===== config.mk =====
export PLATFORM = ihp-sg13g2
export DESIGN_NAME = jtag_cmd_sched_flat
export DESIGN_NICKNAME = d
export VERILOG_FILES = /design/src/rtl/jtag_cmd_sched_pkg.sv /design/src/rtl/jtag_cmd_sched_if.sv /design/src/rtl/jtag_rr_arbiter.sv /design/src/rtl/jtag_cmd_sched.sv /design/src/flat_wrapper.sv
export SDC_FILE = /design/constraint.sdc
export NUM_CORES = 1
export LEC_CHECK = 0
export ABC_AREA = 1
export BUFFER_PORTS_ARGS = -buffer_cell sg13g2_buf_4
export CAP_MARGIN = 10
export CORE_ASPECT_RATIO = 0.7
export CORE_UTILIZATION = 51
export DETAILED_ROUTE_END_ITERATION = 10
export GPL_TIMING_DRIVEN = 0
export PLACE_DENSITY = 0.91
export SLEW_MARGIN = 10
export SYNTH_ARGS = -nofsm -noshare
export SYNTH_HDL_FRONTEND = slang
export SYNTH_HIERARCHICAL = 1
export SYNTH_SLANG_ARGS = --single-unit

===== constraint.sdc =====
create_clock -name clk -period 1.4 [get_ports clk]
set_input_delay 0.14 -clock clk [delete_from_list [all_inputs] [get_ports clk]]
set_output_delay 0.14 -clock clk [all_outputs]
set_load 0.02 [all_outputs]

===== src/rtl/jtag_cmd_sched_pkg.sv =====
// Shared types and constants for the JTAG command scheduler.
// Command codes, FSM states and the TAP reset pattern length.
package jtag_sched_pkg;

    typedef enum logic [2:0] {
        CMD_RESET               = 3'd0,
        CMD_TMS_SEQ             = 3'd1,
        CMD_SCAN_CHAIN          = 3'd2,
        CMD_SCAN_CHAIN_FLIP_TMS = 3'd3
    } jtag_cmd_e;

    typedef enum logic [2:0] {
        StIdle,
        StGrant,
        StRstSeq,
        StFetch,
        StLow,
        StHigh,
        StPush,
        StFin
    } sched_state_e;

    localparam int unsigned RESET_TMS_ONES = 5;

    function automatic logic cmd_is_scan(logic [2:0] cmd);
        return (cmd == CMD_SCAN_CHAIN) || (cmd == CMD_SCAN_CHAIN_FLIP_TMS);
    endfunction

endpackage


===== src/rtl/jtag_cmd_sched_if.sv =====
// Requester-side bus of the JTAG command scheduler: command, source-byte and
// captured-byte handshakes for all requesters, plus the per-requester done pulse.
interface jtag_cmd_sched_if #(
    parameter int unsigned NREQ = 2,
    parameter int unsigned NB_W = 16
);
    logic [NREQ-1:0]           req_valid;
    logic [NREQ-1:0][2:0]      req_cmd;
    logic [NREQ-1:0][NB_W-1:0] req_nbits;
    logic [NREQ-1:0]           req_ready;
    logic [NREQ-1:0][7:0]      din_byte;
    logic [NREQ-1:0]           din_valid;
    logic [NREQ-1:0]           din_ready;
    logic [7:0]                dout_byte;
    logic [NREQ-1:0]           dout_valid;
    logic [NREQ-1:0]           dout_ready;
    logic [NREQ-1:0]           done;

    modport master (
        output req_valid, req_cmd, req_nbits, din_byte, din_valid, dout_ready,
        input  req_ready, din_ready, dout_byte, dout_valid, done
    );

    modport slave (
        input  req_valid, req_cmd, req_nbits, din_byte, din_valid, dout_ready,
        output req_ready, din_ready, dout_byte, dout_valid, done
    );
endinterface


===== src/rtl/jtag_rr_arbiter.sv =====
// Round-robin arbiter: the first requester at or after the pointer wins;
// the pointer moves past the winner when the grant is accepted.
module jtag_rr_arbiter #(
    parameter int unsigned NREQ = 2,
    parameter int unsigned IdxW = 1
) (
    input  logic            clk,
    input  logic            rst_n,
    input  logic [NREQ-1:0] req_i,
    input  logic            accept_i,
    output logic [IdxW-1:0] gnt_idx_o,
    output logic            gnt_valid_o
);
    logic [IdxW-1:0] ptr_q, ptr_d;
    logic [IdxW-1:0] lo_idx, hi_idx;
    logic            lo_hit, hi_hit;

    // Descending scan leaves the lowest index; hi_* only considers indices >= pointer.
    always_comb begin
        lo_hit = 1'b0;
        hi_hit = 1'b0;
        lo_idx = '0;
        hi_idx = '0;
        for (int i = int'(NREQ) - 1; i >= 0; i--) begin
            if (req_i[IdxW'(i)]) begin
                lo_hit = 1'b1;
                lo_idx = IdxW'(i);
                if (IdxW'(i) >= ptr_q) begin
                    hi_hit = 1'b1;
                    hi_idx = IdxW'(i);
                end
            end
        end
        gnt_valid_o = lo_hit;
        gnt_idx_o   = hi_hit ? hi_idx : lo_idx;
    end

    always_comb begin
        ptr_d = ptr_q;
        if (accept_i && gnt_valid_o) begin
            ptr_d = (gnt_idx_o == IdxW'(NREQ - 1)) ? '0 : gnt_idx_o + 1'b1;
        end
    end

    always_ff @(posedge clk or negedge rst_n) begin
        if (!rst_n) ptr_q <= '0;
        else        ptr_q <= ptr_d;
    end
endmodule


===== src/rtl/jtag_cmd_sched.sv =====
// JTAG command scheduler: shares one TAP between requesters, runs RESET/TMS/SCAN
// commands bit by bit LSB-first and returns captured TDO bytes to the owner.
module jtag_cmd_sched
    import jtag_sched_pkg::*;
#(
    parameter int unsigned NREQ    = 2,
    parameter int unsigned TCK_DIV = 4,
    parameter int unsigned NB_W    = 16
) (
    input  logic            clk,
    input  logic            rst_n,
    input  logic            enable_i,
    jtag_cmd_sched_if.slave bus,
    output logic            err_o,
    output logic            busy_o,
    output logic            tck_o,
    output logic            tms_o,
    output logic            tdi_o,
    input  logic            tdo_i
);
    localparam int unsigned IdxW = (NREQ > 1) ? $clog2(NREQ) : 1;
    localparam int unsigned DivW = $clog2(TCK_DIV + 1);

    sched_state_e    state_q, state_d;
    logic [IdxW-1:0] owner_q, owner_d;
    logic [2:0]      cmd_q, cmd_d;
    logic [NB_W-1:0] bits_q, bits_d;
    logic [2:0]      bidx_q, bidx_d;
    logic [7:0]      din_q, din_d;
    logic [7:0]      dout_q, dout_d;
    logic [DivW-1:0] div_q, div_d;
    logic            tck_q, tck_d, tms_q, tms_d, tdi_q, tdi_d, err_q, err_d;
    logic [7:0]      src_byte;
    logic            drv_bit;
    logic [IdxW-1:0] arb_idx;
    logic            arb_valid, arb_accept;

    assign arb_accept = (state_q == StIdle) && enable_i;

    jtag_rr_arbiter #(
        .NREQ (NREQ),
        .IdxW (IdxW)
    ) u_arb (
        .clk         (clk),
        .rst_n       (rst_n),
        .req_i       (bus.req_valid),
        .accept_i    (arb_accept),
        .gnt_idx_o   (arb_idx),
        .gnt_valid_o (arb_valid)
    );

    always_comb begin
        state_d  = state_q;
        owner_d  = owner_q;
        cmd_d    = cmd_q;
        bits_d   = bits_q;
        bidx_d   = bidx_q;
        din_d    = din_q;
        dout_d   = dout_q;
        div_d    = div_q;
        tck_d    = tck_q;
        tms_d    = tms_q;
        tdi_d    = tdi_q;
        err_d    = err_q;
        src_byte = din_q;
        drv_bit  = 1'b0;
        unique case (state_q)
            StIdle: begin
                if (arb_accept && arb_valid) begin
                    owner_d = arb_idx;
                    state_d = StGrant;
                end
            end
            StGrant: begin
                cmd_d  = bus.req_cmd[owner_q];
                bits_d = bus.req_nbits[owner_q];
                bidx_d = '0;
                dout_d = '0;
                div_d  = '0;
                err_d  = (bus.req_cmd[owner_q] > 3'd3);
                if (err_d)                    state_d = StFin;
                else if (cmd_d == CMD_RESET)  state_d = StRstSeq;
                else if (bits_d == '0)        state_d = StFin;
                else                          state_d = StFetch;
            end
            StRstSeq: begin
                // Reset walks the TMS path like a 6-bit TMS sequence: five ones, then a zero.
                bits_d   = NB_W'(RESET_TMS_ONES + 1);
                din_d    = 8'((1 << RESET_TMS_ONES) - 1);
                src_byte = din_d;
                state_d  = StLow;
            end
            StFetch: begin
                src_byte = bus.din_byte[owner_q];
                if (bus.din_valid[owner_q]) begin
                    din_d   = src_byte;
                    state_d = StLow;
                end
            end
            StLow: begin
                if (div_q == DivW'(TCK_DIV - 1)) begin
                    div_d   = '0;
                    tck_d   = 1'b1;
                    state_d = StHigh;
                    if (cmd_is_scan(cmd_q)) dout_d[bidx_q] = tdo_i;
                end else begin
                    div_d = div_q + 1'b1;
                end
            end
            StHigh: begin
                if (div_q == DivW'(TCK_DIV - 1)) begin
                    div_d  = '0;
                    tck_d  = 1'b0;
                    bits_d = bits_q - 1'b1;
                    bidx_d = bidx_q + 3'd1;
                    if (bits_q == NB_W'(1) || bidx_q == 3'd7) begin
                        if (cmd_is_scan(cmd_q))      state_d = StPush;
                        else if (bits_q == NB_W'(1)) state_d = StFin;
                        else                         state_d = StFetch;
                    end else begin
                        state_d = StLow;
                    end
                end else begin
                    div_d = div_q + 1'b1;
                end
            end
            StPush: begin
                if (bus.dout_ready[owner_q]) begin
                    dout_d  = '0;
                    state_d = (bits_q == '0) ? StFin : StFetch;
                end
            end
            StFin: begin
                err_d   = 1'b0;
                state_d = StIdle;
            end
            default: state_d = StIdle;
        endcase

        // Pins change only on entry to the low phase, so they are stable at the rising edge.
        if (state_d == StLow && state_q != StLow) begin
            drv_bit = src_byte[bidx_d];
            if (cmd_is_scan(cmd_q)) begin
                tdi_d = drv_bit;
                tms_d = (cmd_q == CMD_SCAN_CHAIN_FLIP_TMS) && (bits_d == NB_W'(1));
            end else begin
                tms_d = drv_bit;
            end
        end
        if (state_d == StFin) begin
            tck_d = 1'b0;
            tms_d = 1'b0;
            tdi_d = 1'b0;
        end
    end

    always_ff @(posedge clk or negedge rst_n) begin
        if (!rst_n) begin
            state_q <= StIdle;
            owner_q <= '0;
            cmd_q   <= '0;
            bits_q  <= '0;
            bidx_q  <= '0;
            din_q   <= '0;
            dout_q  <= '0;
            div_q   <= '0;
            tck_q   <= 1'b0;
            tms_q   <= 1'b0;
            tdi_q   <= 1'b0;
            err_q   <= 1'b0;
        end else begin
            state_q <= state_d;
            owner_q <= owner_d;
            cmd_q   <= cmd_d;
            bits_q  <= bits_d;
            bidx_q  <= bidx_d;
            din_q   <= din_d;
            dout_q  <= dout_d;
            div_q   <= div_d;
            tck_q   <= tck_d;
            tms_q   <= tms_d;
            tdi_q   <= tdi_d;
            err_q   <= err_d;
        end
    end

    always_comb begin
        bus.req_ready  = '0;
        bus.din_ready  = '0;
        bus.dout_valid = '0;
        bus.done       = '0;
        if (state_q == StGrant)                             bus.req_ready[owner_q]  = 1'b1;
        if (state_q == StFetch && bus.din_valid[owner_q])   bus.din_ready[owner_q]  = 1'b1;
        if (state_q == StPush)                              bus.dout_valid[owner_q] = 1'b1;
        if (state_q == StFin)                               bus.done[owner_q]       = 1'b1;
    end

    assign bus.dout_byte = dout_q;
    assign err_o         = (state_q == StFin) && err_q;
    assign busy_o        = (state_q != StIdle);
    assign tck_o         = tck_q;
    assign tms_o         = tms_q;
    assign tdi_o         = tdi_q;
endmodule


===== src/flat_wrapper.sv =====
// flat-port wrapper written by rule: the top's interface ports become plain ports
module jtag_cmd_sched_flat import jtag_sched_pkg::*;
#(
    parameter int unsigned NREQ    = 2,
    parameter int unsigned TCK_DIV = 4,
    parameter int unsigned NB_W    = 16
)
  (clk, rst_n, enable_i, err_o, busy_o, tck_o, tms_o, tdi_o, tdo_i, bus_req_valid, bus_req_cmd, bus_req_nbits, bus_din_byte, bus_din_valid, bus_dout_ready, bus_req_ready, bus_din_ready, bus_dout_byte, bus_dout_valid, bus_done);
  jtag_cmd_sched_if #(.NREQ(NREQ), .NB_W(NB_W)) bus_i ();
  input  logic clk;
  input  logic rst_n;
  input  logic enable_i;
  output logic err_o;
  output logic busy_o;
  output logic tck_o;
  output logic tms_o;
  output logic tdi_o;
  input  logic tdo_i;
  input wire logic [$bits(bus_i.req_valid)-1:0] bus_req_valid;
  input wire logic [$bits(bus_i.req_cmd)-1:0] bus_req_cmd;
  input wire logic [$bits(bus_i.req_nbits)-1:0] bus_req_nbits;
  input wire logic [$bits(bus_i.din_byte)-1:0] bus_din_byte;
  input wire logic [$bits(bus_i.din_valid)-1:0] bus_din_valid;
  input wire logic [$bits(bus_i.dout_ready)-1:0] bus_dout_ready;
  output wire logic [$bits(bus_i.req_ready)-1:0] bus_req_ready;
  output wire logic [$bits(bus_i.din_ready)-1:0] bus_din_ready;
  output wire logic [$bits(bus_i.dout_byte)-1:0] bus_dout_byte;
  output wire logic [$bits(bus_i.dout_valid)-1:0] bus_dout_valid;
  output wire logic [$bits(bus_i.done)-1:0] bus_done;
  assign bus_i.req_valid = bus_req_valid;
  assign bus_i.req_cmd = bus_req_cmd;
  assign bus_i.req_nbits = bus_req_nbits;
  assign bus_i.din_byte = bus_din_byte;
  assign bus_i.din_valid = bus_din_valid;
  assign bus_i.dout_ready = bus_dout_ready;
  assign bus_req_ready = bus_i.req_ready;
  assign bus_din_ready = bus_i.din_ready;
  assign bus_dout_byte = bus_i.dout_byte;
  assign bus_dout_valid = bus_i.dout_valid;
  assign bus_done = bus_i.done;
  jtag_cmd_sched #(.NREQ(NREQ), .TCK_DIV(TCK_DIV), .NB_W(NB_W)) u_core (.clk(clk), .rst_n(rst_n), .enable_i(enable_i), .bus(bus_i), .err_o(err_o), .busy_o(busy_o), .tck_o(tck_o), .tms_o(tms_o), .tdi_o(tdi_o), .tdo_i(tdo_i));
endmodule

=== After elaboration in Yosys (flattened, before gate mapping) ===
Index checks and enable logic that the tools add are counted.

* Bits in registers: 48
* Latch bits: 0
* RAM bits: 0
* ROM bits: 0
* Input port bits: 64
* Output and inout bits: 21
* Logic and storage cells: 113
* Memories kept: 0

* Add/sub/neg operators: 3
* Multiply operators: 0
* Divide/modulo/power cells: 0
* Magnitude comparators: 4
* Equality and inequality tests: 22
* Shift-type cells: 0
* Mux-type cells: 47
* Bitwise logic cells: 0
* Reduce and logical (&&, ||, !) cells: 26

{| class="wikitable"
|+ Operators with widths
! operator !! number
|-
| one-hot mux 16 bit (3 select lines) || 1
|-
| two-way mux 3 bit || 14
|-
| equality test 16 x 1 -> 1 bit (second input constant) || 2
|-
| logical NOT 16 bit || 2
|-
| two-way mux 8 bit || 4
|-
| one-hot mux 8 bit (2 select lines) || 2
|-
| one-hot mux 3 bit (8 select lines) || 1
|-
| one-hot mux 8 bit (3 select lines) || 1
|-
| equality test 3 bit (second input constant) || 7
|-
| two-way mux 1 bit || 16
|-
| two-way mux 16 bit || 1
|-
| subtractor 16 x 1 -> 16 bit (second input constant) || 1
|-
| equality test 3 x 2 -> 1 bit (second input constant) || 5
|-
| one-hot mux 3 bit (2 select lines) || 2
|-
| nonzero test 2 bit || 5
|-
| nonzero test 3 bit || 3
|-
| bitwise mux 8 bit || 1
|-
| less-than comparator 3 x 4 -> 1 bit (second input constant) || 2
|-
| logical AND 1 bit || 7
|-
| adder 3 x 1 -> 3 bit (second input constant) || 2
|-
| logical NOT 3 bit || 2
|-
| inequality test 2 x 1 -> 1 bit (second input constant) || 3
|-
| inequality test 3 x 1 -> 1 bit (second input constant) || 2
|-
| one-hot mux 1 bit (2 select lines) || 2
|-
| 12 further kinds || 14
|}

=== Logic depth before layout (Yosys ltp) ===
Gate-level depths: netlist (run 1).

* Depth after elaboration: 10
* Mapped depth: 17
* Mapped depth without buffers: 16

=== Hierarchy ===
The synthesis (run 1) kept the hierarchy.

{| class="wikitable"
|+ By module, submodules not included
! module !! times used !! cells each !! area each (sq um) !! sequential area each (sq um)
|-
| jtag_cmd_sched || 1 || 530 || 6326.3 || 2400.5
|-
| jtag_rr_arbiter || 1 || 3 || 21.8 || 0.0
|}

=== Least setup slack after synthesis (run 1) ===
Ideal clock, no wire load.

* Kind: register -> register
* Start point: register, netlist name u_core/owner_q
* End point: register u_core.tms_q (netlist: u_core/tms_o)
* Library setup time: 124 ps
* Arrival time: 1228 ps
* Data required time: 1276 ps
* Setup slack: 48 ps
* Cell stages (with the launch flop): 15
* Path buffers: 3
* Period minus slack after synthesis: 1352 ps
* Cell sequence: dfrbpq_1 > buf_4 > buf_2 > buf_2 > mux2_1 > nor2_1 > inv_1 > o21ai_1 > o21ai_1 > nor2_1 > nor2_1 > nor2_1 > nor2_1 > nor2_1 > a21oi_2

{| class="wikitable"
|+ RTL lines
! item !! line !! text
|-
| end signal, assigned || jtag_cmd_sched.sv:181 || <nowiki>tms_q <= tms_d;</nowiki>
|-
| end, declared || jtag_cmd_sched.sv:32 || <nowiki>logic tck_q, tck_d, tms_q, tms_d, tdi_q, tdi_d, err_q, err_d;</nowiki>
|}

=== Final worst setup path (run 1) ===
* Start point: register u_core.bits_q[11]
* End point: register u_core.tms_q (netlist: u_core/tms_o)

* Word-level cells in the longest chain between the ends: 9
* Elaborated cells between the ends (all ways): 22
* Classes of those cells: add/sub: 1; eq/ne: 4; mux: 12; reduce/logical: 5

{| class="wikitable"
|+ RTL lines
! item !! line !! text
|-
| start, declared || jtag_cmd_sched.sv:27 || <nowiki>logic [NB_W-1:0] bits_q, bits_d;</nowiki>
|-
| start signal, assigned || jtag_cmd_sched.sv:175 || <nowiki>bits_q <= bits_d;</nowiki>
|-
| parallel branches: the longest is 9 deep, another holds subtractor 16 x 1 -> 16 bit || n/a ||
|}

Parallel ways; which one is timed is not known. The select of a mux whose other input is x is not followed.
A chain may end at the register's enable or synchronous reset.

==> out/metrics.yaml, run 1 <==
status:
  status: "complete, but fails checks"
  violations: "negative setup slack"
die:
  die_w_um: 168
  core-area_mm2: 0.0121
  die_h_um: 128
  num_tap_cells: 0
  start_util_pct: 52.6
  fp.dieArea_mm2: 0.0216
  ios: 85
  core.rowCount: 24
clocking:
  numCtsBuffers: 9
  htreeDepth: 3
  cts_num_sinks: 49
  root_buffer: "buf_4"
  cts_buffer_depth: 2
  cts_tree: "done"
  clk_latency_ns: 0.24
  cts_hold_buf: 0
  cts.clk_slew.worst_paths_ns: 0.05
hold_path:
  hold_path.class: "in2reg"
  hold_start: "bus_req_valid[0]"
  min_to: "u_core/owner_q"
  min_path_cells: 3
yosys:
  syn_avg_cell_area_um2: 11.9
  ys_ff_latch: 49
  synth_top_area_cell: "dfrbpq_1"
  synthCells: 533
  synth_top_cell_area_share_pct: 37.8
  synthesis.area_mm2: 0.00635
  synth_area_leaders: "dfrbpq_1 38%, nand2_1 18%, nor2_1 7.7%"
  ys_warn_count: 5
  synth_cell_types: 30
  yosysSeqAreaShare_pct: 37.8
  synth.net_count: 597
job:
  drv_cap: 0
grt:
  grt_pass1_wl_mm: 29.8
  grt_max_degree: 9
  track_usage_pct: 12.2
  gr-total-overflow: 0
  antenna_found_initial: 0
  grt_pass1_vias: 4393
layout:
  multi_input_area_mm2: 0.00361
  nets: 792
  fill_cells: 445
  syn_to_final_growth_pct: 45.4
  final-seq-area_mm2: 0.00241
  final_common_cell: "nand2_1"
  n_antenna_cell: 0
  fin_area_mm2: 0.00923
  final_cell_mix: "131 x nand2_1, 95 x buf_4, 86 x buf_1"
  drive_gt1_share_pct: 31.8
  final_util_pct: 76.5
worst_setup_path:
  cp-end-kind: "flip-flop"
  r2r-start: "u_core/bits_q[11]"
  worstPathMaxFanout: 5
  r2r_cells: 15
  reg2reg_slack_ns: -0.28
  critPathLaunchType: "flip-flop"
  critPathKind: "reg2reg"
  required_ns: 1.52
  r2r-end: "u_core/tms_o"
  crit_arrival_ns: 1.81
detailed_routing:
  vias_per_cell: 6.50
  vias: 4767
  wirelength_mm: 20.9
  dr.pass1.iters: 5
  ant_nets: 0
  wl_per_cell_um: 28.5
  post-route-drc-count: 0
  drt_iter0_markers: 550
sta:
  max-slew-margin-rel_pct: 86.9
  skew_ns: 0.00959
  worst_slew_pin_slew_ns: 0.329
  setup_viol: 4
  hold_viol: 0
  worst_slack_ns: -0.282
  rsz0062_at_grt: "true"
  post-route-min-period_ns: 1.68
  drv_fanout: 0
  slew_viol_final: 0
  fmax_ghz: 0.594
  holdWs_ns: 0.182
  fin_crit_sh_pct: 120
power_and_ir_drop:
  p_leak_nw: 276
  ir_worst_vdd_v: 0.0140
  pwr_density_cell_mw_per_mm2: 909
place:
  placed_area_mm2: 0.00770
  place_congestion: 0.532
  place_ws_ns: -0.596
  hpwl_mm: 13.1
  place.port_buffers: 82
==> cells by family (layout without fill, tap and decap cells) <==
| kind of cell | Yosys count | in the layout | share of synthesized area (%) |
|---|---|---|---|
| compound gates | 75 | 75 | 11.4 |
| xor+xnor | 3 | 3 | 0.686 |
| buf+inv | 86 | 286 | 9.06 |
| other cells | 1 | 1 | 0.114 |
| simple gates | 314 | 314 | 39.5 |
| flops | 49 | 49 | 37.8 |
| mux | 5 | 5 | 1.43 |
==> worst max-delay path by stage <==
| stage | from | endpoint |
|---|---|---|
| after global placement | u_core/owner_q | u_core/tms_o |
| after detailed placement | u_core/owner_q | u_core/tms_o |
| after CTS | u_core/owner_q | u_core/tms_o |
| after global routing | u_core/bits_q[10] | u_core/tms_o |
| final | u_core/bits_q[11] | u_core/tms_o |
| after floorplan | u_core/owner_q | u_core/tms_o |
==> worst max-delay path: stages, from the launching register on <==
cell	delay (ns)
dfrbpq_1	0.25
nor2_1	0.10
nand2_1	0.12
nor2_2	0.12
nand3_1	0.22
buf_1	0.12
nand2_1	0.03
nand2_1	0.05
nand2_1	0.06
nor2_2	0.06
nor2_2	0.13
inv_2	0.06
nand2_2	0.05
nor2_2	0.05
nor2_2	0.08
a21oi_2	0.06
==> registers in the layout, indices dropped and copies added (netlist names), 3 cells and up <==
name and flops:
u_core/div_q 3, u_core/bits_q 16, u_core/bidx_q 3, u_core/din_q 8, u_core/bus.dout_byte 8, u_core/state_q 3, u_core/cmd_q 3
==> synthesized netlist by cell type <==
cell	count
nand2b_1	9
nand4_1	2
tielo	1
nor2_1	67
nand2_2	14
or2_1	1
buf_4	3
nor2b_2	1
nand3_1	25
nor3_1	15
a21o_1	2
dfrbpq_1	49
nand2_1	156
nor2b_1	10
inv_1	59
nand3b_1	2
o21ai_1	39
buf_1	8
a21oi_1	19
buf_8	1
inv_2	4
a21oi_2	1
xnor2_1	3
nor2_2	10
nor3_2	1
and2_1	1
a22oi_1	13
mux2_1	5
a221oi_1	1
buf_2	11
==> repair_timing <==
item | 4_1_cts | 5_1_grt
hold endpoints to repair | 0 | 0
setup buffers | 66 | 20
pin swaps | 51 | 24
resized for setup | 101 | 33
endpoints found under the setup margin | 32 | 21
==> final cells by class <==
cell class | instances | area share (%)
Inverter | 63 | 3.95
Clock inverter | 7 | 0.413
Tie cell | 1 | 0.0786
Buffer | 21 | 4.27
Sequential cell | 49 | 26.1
Multi-Input combinational cell | 397 | 39.1
Timing Repair Buffer | 186 | 24.7
Clock buffer | 9 | 1.42
==> power by group <==
group	switching (mW)	internal, mW
logic	2.76	2.15
registers	0.270	2.62
clock network	0.337	0.253
total	3.36	5.03
==> routing by layer <==
metal   up-vias  track usage (%)  wire (um)
Metal1     2113                -          -
Metal5        -                0        127
Metal3      480             18.3       8500
Metal2     2153             31.1       9350
Metal4       21             1.30       2940
==> metrics by stage <==
step	instances	TNS, ns	total power, mW
floorplan	533	0	5.03
global route	733	-1.16	8.73
detailed placement	637	-4.70	6.07
finish	733	-0.651	8.39
CTS	717	-0.123	7.65
global placement	615	-1.42	5.78
(Power assumes the default switching activity.)
==> run 2, diff against run 1 <==
Settings changed: TNS_END_PERCENT from default to 30.
==> out/metrics.yaml, run 2 (synthesized netlist as in run 1, its figures left out) <==
worst_setup_path:
  cp-end-kind: "flip-flop"
  critPathLaunchType: "flip-flop"
  required_ns: 1.53  # about the same
  crit_arrival_ns: 1.77  # -0.04 ns
  critPathKind: "reg2reg"
  worstPathMaxFanout: 5  # unchanged
  reg2reg_slack_ns: -0.24  # +0.04 ns
grt:
  grt_pass1_wl_mm: 29.9  # +0.34%
  antenna_found_initial: 0  # unchanged
  grt_pass1_vias: 4443  # +1.1%
  grt_max_degree: 9  # unchanged
  gr-total-overflow: 0  # unchanged
  track_usage_pct: 12.2  # +0.014 points
power_and_ir_drop:
  internal_power_mw: 5.07  # +0.90%
  p_sw_share_pct: 40.0  # -0.13 points
  pwr-share-seq_pct: 34.4  # about the same
  ir_worst_vdd_v: 0.0223  # +59%
  power_switching_mw: 3.38  # +0.36%
  pwr-share-clk_pct: 7.1  # about the same
  combPwrFrac_pct: 58.5  # about the same
  pwr_density_cell_mw_per_mm2: 910  # +0.11%
  p_leak_nw: 274  # -0.66%
sta:
  drv_fanout: 0  # unchanged
  post-route-min-period_ns: 1.64  # -0.0419 ns
  fmax_ghz: 0.610  # +2.6%
  slew_viol_final: 0  # unchanged
  worst_slack_ns: -0.240  # +0.0419 ns
  worst_slew_pin_slew_ns: 0.323  # -0.00646 ns
  rsz0062_at_grt: "true"
  skew_ns: 0.00983  # +0.000239 ns
  fin_crit_sh_pct: 117  # -3.0 points
  holdWs_ns: 0.152  # -0.0295 ns
  hold_viol: 0  # unchanged
  setup_viol: 6  # +2
  max-slew-margin-rel_pct: 87.1  # +0.26 points
layout:
  final_util_pct: 76.9  # +0.44 points
  largest_register_ff_count: 16  # unchanged
  multi_input_area_mm2: 0.00362  # +0.25%
  fill_cells: 440  # -1.1%
  final_common_cell: "nand2_1"
  final_cell_mix: "127 x nand2_1, 94 x buf_4, 84 x buf_1"
  drive_gt1_share_pct: 32.7  # +0.86 points
  n_antenna_cell: 0  # unchanged
  nets: 791  # -0.13%
  final-seq-area_mm2: 0.00241  # about the same
  max_flop_register: "u_core/bits_q"
  syn_to_final_growth_pct: 46.2
clocking:
  cts_tree: "done"
  clk_latency_ns: 0.24  # about the same
  cts_buffer_depth: 2  # unchanged
  htreeDepth: 3  # unchanged
  cts_hold_buf: 0  # unchanged
  numCtsBuffers: 9  # unchanged
  root_buffer: "buf_4"
  cts.clk_slew.worst_paths_ns: 0.05  # about the same
  cts_num_sinks: 49  # unchanged
status:
  violations: "negative setup slack"
  status: "complete, but fails checks"
detailed_routing:
  dr.pass1.iters: 5  # unchanged
  vias_per_cell: 6.44  # -1.0%
  drt_iter0_markers: 534  # -2.9%
  post-route-drc-count: 0  # unchanged
  wl_metal2_mm: 9.62  # +2.8%
  ant_nets: 0  # unchanged
  wl_metal4_mm: 2.56  # -13%
  vias: 4712  # -1.2%
  wirelength_mm: 20.8  # -0.47%
  wl_per_cell_um: 28.4  # -0.34%
  route.metal3.wl_mm: 8.49  # -0.11%
die:
  die_h_um: 128  # unchanged
  num_tap_cells: 0  # unchanged
  start_util_pct: 52.6  # unchanged
  core-area_mm2: 0.0121  # unchanged
  ios: 85  # unchanged
  fp.dieArea_mm2: 0.0216  # unchanged
  die_w_um: 168  # unchanged
  core.rowCount: 24  # unchanged
job:
  drv_cap: 0  # unchanged
hold_path:
  hold_path.class: "in2reg"
place:
  hpwl_mm: 13.1  # unchanged
  place_congestion: 0.532  # unchanged
  place.port_buffers: 82  # unchanged
==> run 2: layout make-up <==
class | instances | area share, %
clock inverter | 7 | 0.411
inverter | 63 | 3.95
clock buffer | 9 | 1.41
sequential | 49 | 26.0
timing repair buffer | 185 | 24.9
tie | 1 | 0.0782
buffer | 21 | 4.24
multi-input combinational | 397 | 39.0
==> run 2: power by group through the flow <==
| stage | registers [mW] | logic [mW] | clock network [mW] |
|---|---|---|---|
| after floorplan | 2.82 | 2.21 | 0 |
| after global placement | 2.84 | 2.94 | 0 |
| after detailed placement | 2.86 | 3.21 | 0 |
| after CTS | 2.85 | 4.22 | 0.588 |
| after global routing | 2.93 | 5.24 | 0.652 |
| final | 2.91 | 4.94 | 0.597 |
==> run 2: critical path, stage by stage (launching register included) <==
cell and delay (ns):
dfrbpq_2 0.20, nor2_2 0.08, nand2b_1 0.13, nor2_2 0.11
buf_1 0.09, nand3_1 0.14, nand2b_1 0.11, nand2b_1 0.13
nand2_2 0.07, nor2_2 0.06, nor2_2 0.12, inv_2 0.06
nand2_2 0.04, nor2_2 0.05, nor2_2 0.07, a21oi_2 0.06
==> run 2: stage by stage <==
step                TNS (ns)  instance area, um^2  instances  power (mW)  worst slack (ns)
floorplan                  0                 6350        533        5.03            0.0482
global placement       -1.42                 7540        615        5.78            -0.189
detailed placement     -4.70                 7700        637        6.07            -0.596
CTS                   -0.147                 8950        718        7.66           -0.0754
global route           -1.73                 9280        732        8.83            -0.350
finish                -0.780                 9280        732        8.45            -0.240
==> run 2: layer usage <==
layer | part of all wire [%] | track usage [%] | vias to the layer above
Metal5 | 0.73 | 0 | -
Metal4 | 12 | 0.947 | 24
Metal3 | 41 | 18.3 | 428
Metal2 | 46 | 31.5 | 2152
Metal1 | - | - | 2108
==> run 2: final timing paths <==
check,start,endpoint,cells after the start
setup / recovery,u_core/bits_q[3],u_core/tms_o,15
hold / removal,bus_req_valid[0],u_core/owner_q,3
setup reg to reg,u_core/bits_q[3],u_core/tms_o,15
hold reg to reg,u_core/bus.dout_byte[6],u_core/bus.dout_byte[6],2
max in group asynchronous,rst_n,u_core/bus.dout_byte[0],4
min in group asynchronous,rst_n,u_core/div_q[2],2
==> run 2: repair_timing <==
action,4_1_cts,5_1_grt
hold endpoints to repair,0,0
setup endpoints to repair,32,22
pin swaps,51,23
setup buffers,66,21
resized for setup,101,40
==> run 3, diff against run 2 <==
Settings changed: ABC_AREA 1 to 0, CORE_UTILIZATION 51 to 52.
==> out/metrics.yaml, run 3 <==
yosys:
  synthMuxAreaShare_pct: 6.80  # +5.4 points
  synth_top_area_cell: "dfrbpq_1"
  yosys.area_share.simple_pct: 29.2  # -10 points
  synth.most_common_cell: "o21ai_1"
  synth_xor_area_share_pct: 0.418  # -0.27 points
  synthCells: 498  # -6.6%
  synth_area_leaders: "dfrbpq_1 35%, o21ai_1 7.7%, mux2_1 6.8%"
  syn_avg_cell_area_um2: 13.9  # +17%
  synth.net_count: 562  # -5.9%
  synth_compound_area_share_pct: 18.7  # +7.3 points
  yosys-top-cells-count: "59 x o21ai_1, 49 x dfrbpq_1, 41 x nor2_1, 34 x inv_1"
  yosysSeqAreaShare_pct: 34.6  # -3.2 points
  synthesis.area_mm2: 0.00694  # +9.3%
  synth_top_cell_area_share_pct: 34.6  # -3.2 points
  synth_comb_area_leader: "simple AND/OR/NAND/NOR gates"
  ys_warn_count: 5  # unchanged
  synth_cell_types: 34  # +13%
  ys_ff_latch: 49  # unchanged
  synth-main-ff-cell: "dfrbpq_1"
layout:
  fin_area_mm2: 0.0102  # +9.5%
  final_cell_mix: "101 x buf_4, 59 x buf_1, 59 x o21ai_1"
  drive_gt1_share_pct: 32.6  # -0.092 points
  final_common_cell: "buf_4"
  n_antenna_cell: 0  # unchanged
  syn_to_final_growth_pct: 46.4
  final_util_pct: 78.0  # +1.1 points
  largest_register_ff_count: 16  # unchanged
  max_flop_register: "u_core/bits_q"
  nets: 747  # -5.6%
detailed_routing:
  post-route-drc-count: 0  # unchanged
  wl_per_cell_um: 39.2  # +38%
  ant_nets: 0  # unchanged
  vias: 5381  # +14%
  route.metal3.wl_mm: 11.6  # +36%
  top_layer: "Metal5"
  dr.pass1.iters: 5  # unchanged
  wl_metal4_mm: 5.02  # +96%
  drt_iter0_markers: 866  # +62%
  wirelength_mm: 27.0  # +30%
  wl_metal2_mm: 9.93  # +3.3%
  vias_per_cell: 7.82  # +22%
die:
  core.rowCount: 25  # +4.2%
  num_tap_cells: 0  # unchanged
  core-area_mm2: 0.0130  # +7.9%
  die_h_um: 132  # +2.6%
  die_w_um: 173  # +2.8%
  fp.dieArea_mm2: 0.0228  # +5.5%
  start_util_pct: 53.3  # +0.69 points
  ios: 85  # unchanged
clocking:
  cts_buffer_depth: 2  # unchanged
  clk_latency_ns: 0.25  # about the same
  cts_hold_buf: 0  # unchanged
  htreeDepth: 3  # unchanged
  cts_tree: "done"
  cts_num_sinks: 49  # unchanged
  cts.clk_slew.worst_paths_ns: 0.05  # about the same
  root_buffer: "buf_4"
  numCtsBuffers: 9  # unchanged
sta:
  worst_slew_pin_slew_ns: 0.401  # +0.0786 ns
  fmax_ghz: 0.491  # -20%
  drv_fanout: 0  # unchanged
  setup_viol: 31  # +25
  post-route-min-period_ns: 2.04  # +0.398 ns
  worst_slack_ns: -0.638  # -0.398 ns
  skew_ns: 0.0117  # +0.00188 ns
  holdWs_ns: 0.0891  # -0.0630 ns
  slew_viol_final: 0  # unchanged
  rsz0062_at_grt: "true"
  hold_viol: 0  # unchanged
  fin_setup_tns_ns: -4.80  # -4.02 ns
  max-slew-margin-rel_pct: 84.0  # -3.1 points
  fin_crit_sh_pct: 146  # +28 points
worst_setup_path:
  worstPathMaxFanout: 7  # +2
  cp-end-kind: "flip-flop"
  critPathKind: "reg2reg"
  slowest_stage: "nand4_1"
  critPathLaunchType: "flip-flop"
  cp_cell_sequence: "nand3b_1 -> buf_4 -> buf_8 -> buf_16 -> buf_16 -> buf_16 -> a21oi_2 -> nor2_1 -> a221oi_1 -> nand4_1 -> nor4_2 -> nand4_1 -> a221oi_1"
  required_ns: 1.50  # -0.03 ns
  r2r_cells: 13  # -2
  cp_slowest_stage_delay_ns: 0.25  # +0.05 ns
  reg2reg_slack_ns: -0.64  # -0.40 ns
  crit_arrival_ns: 2.14  # +0.37 ns
  critPathMostFrequentCell: "buf_16"
place:
  place_congestion: 0.616  # +16%
  hpwl_mm: 16.5  # +26%
  placed_area_mm2: 0.00843  # +9.5%
  place.port_buffers: 82  # unchanged
power_and_ir_drop:
  p_total_mw: 9.40  # +11%
  ir_worst_vdd_v: 0.0100  # -55%
  p_leak_nw: 297  # +8.3%
  pwr_density_cell_mw_per_mm2: 925  # +1.6%
hold_path:
  hold_path.class: "in2reg"
  min_path_cells: 2  # -1
grt:
  gr-total-overflow: 0  # unchanged
  antenna_found_initial: 0  # unchanged
  grt_max_degree: 9  # unchanged
  grt_pass1_wl_mm: 36.3  # +21%
  grt_pass1_vias: 4894  # +10%
  track_usage_pct: 14.4  # +2.2 points
status:
  violations: "negative setup slack"
  status: "complete, but fails checks"
job:
  drv_cap: 0  # unchanged
==> run 3: cell count changes after synthesis, sizes merged, moves of 7 or more <==
| cell | before | now |
|---|---|---|
| mux2 | 5 | 26 |
| a21o | 2 | 9 |
| and2 | 1 | 15 |
| o21ai | 39 | 59 |
| nor2 | 77 | 41 |
| a21oi | 20 | 32 |
| buf | 23 | 44 |
| a221oi | 1 | 15 |
| or2 | 1 | 9 |
| nor4 | 0 | 19 |
| nand2 | 170 | 32 |
| inv | 63 | 35 |
==> run 3: area by class of cell <==
cell class | count | area (um^2)
buffer | 44 | 786
clock buffer | 9 | 131
clock inverter | 7 | 38.1
fill | 453 | 2860
inverter | 35 | 200
multi-input combinational | 369 | 4020
sequential | 49 | 2410
tie | 1 | 7.26
timing repair buffer | 174 | 2570
==> run 3: final timing paths <==
kind                                 start                      end
max                        u_core/div_q[2]             u_core/tms_o
min                                  tdo_i  u_core/bus.dout_byte[5]
max reg2reg                u_core/div_q[2]             u_core/tms_o
min reg2reg                u_core/div_q[2]          u_core/div_q[2]
max in group asynchronous            rst_n         u_core/bits_q[0]
min in group asynchronous            rst_n  u_core/bus.dout_byte[6]
==> run 3: repair_timing <==
item	CTS	global route
endpoints found under the setup margin	52	42
pin swaps	37	47
resized for setup	114	47
setup buffers	46	22
==> run 3: logic make-up (layout without fill, tap and decap cells) <==
kind of cell / after synthesis / in the layout
AO/OA/AOI/OAI: 128 / 128
XOR/XNOR: 2 / 2
buffers and inverters: 79 / 269
flip-flops: 49 / 49
multiplexers: 26 / 26
other: 1 / 1
AND/OR/NAND/NOR: 213 / 213
==> run 3: power breakdown <==
| part | switching [mW] | internal (mW) |
|---|---|---|
| registers | 0.259 | 2.57 |
| clock network | 0.353 | 0.253 |
| logic | 3.14 | 2.83 |
==> run 3: critical path: cells and delay by family (launching register included) <==
kind	cells	cell delay, ns
and+or+nand+nor	5	0.83
buffers and inverters	5	0.42
AOI/OAI and AO/OA	3	0.43
DFF	1	0.20
==> run 3: routing by layer <==
| layer | vias to the layer above | global-route usage, % |
|---|---|---|
| Metal5 | - | 0.122 |
| Metal4 | 78 | 2.39 |
| Metal3 | 698 | 22.6 |
| Metal2 | 2427 | 34.2 |
| Metal1 | 2178 | - |
==> run 3: per-stage QoR <==
stage          setup WS (ns)  instances
5_1_grt               -0.772        688
2_1_floorplan        -0.0365        498
4_1_cts               -0.458        676
3_3_place_gp          -0.408        580
3_5_place_dp           -1.11        617
6_report              -0.638        688
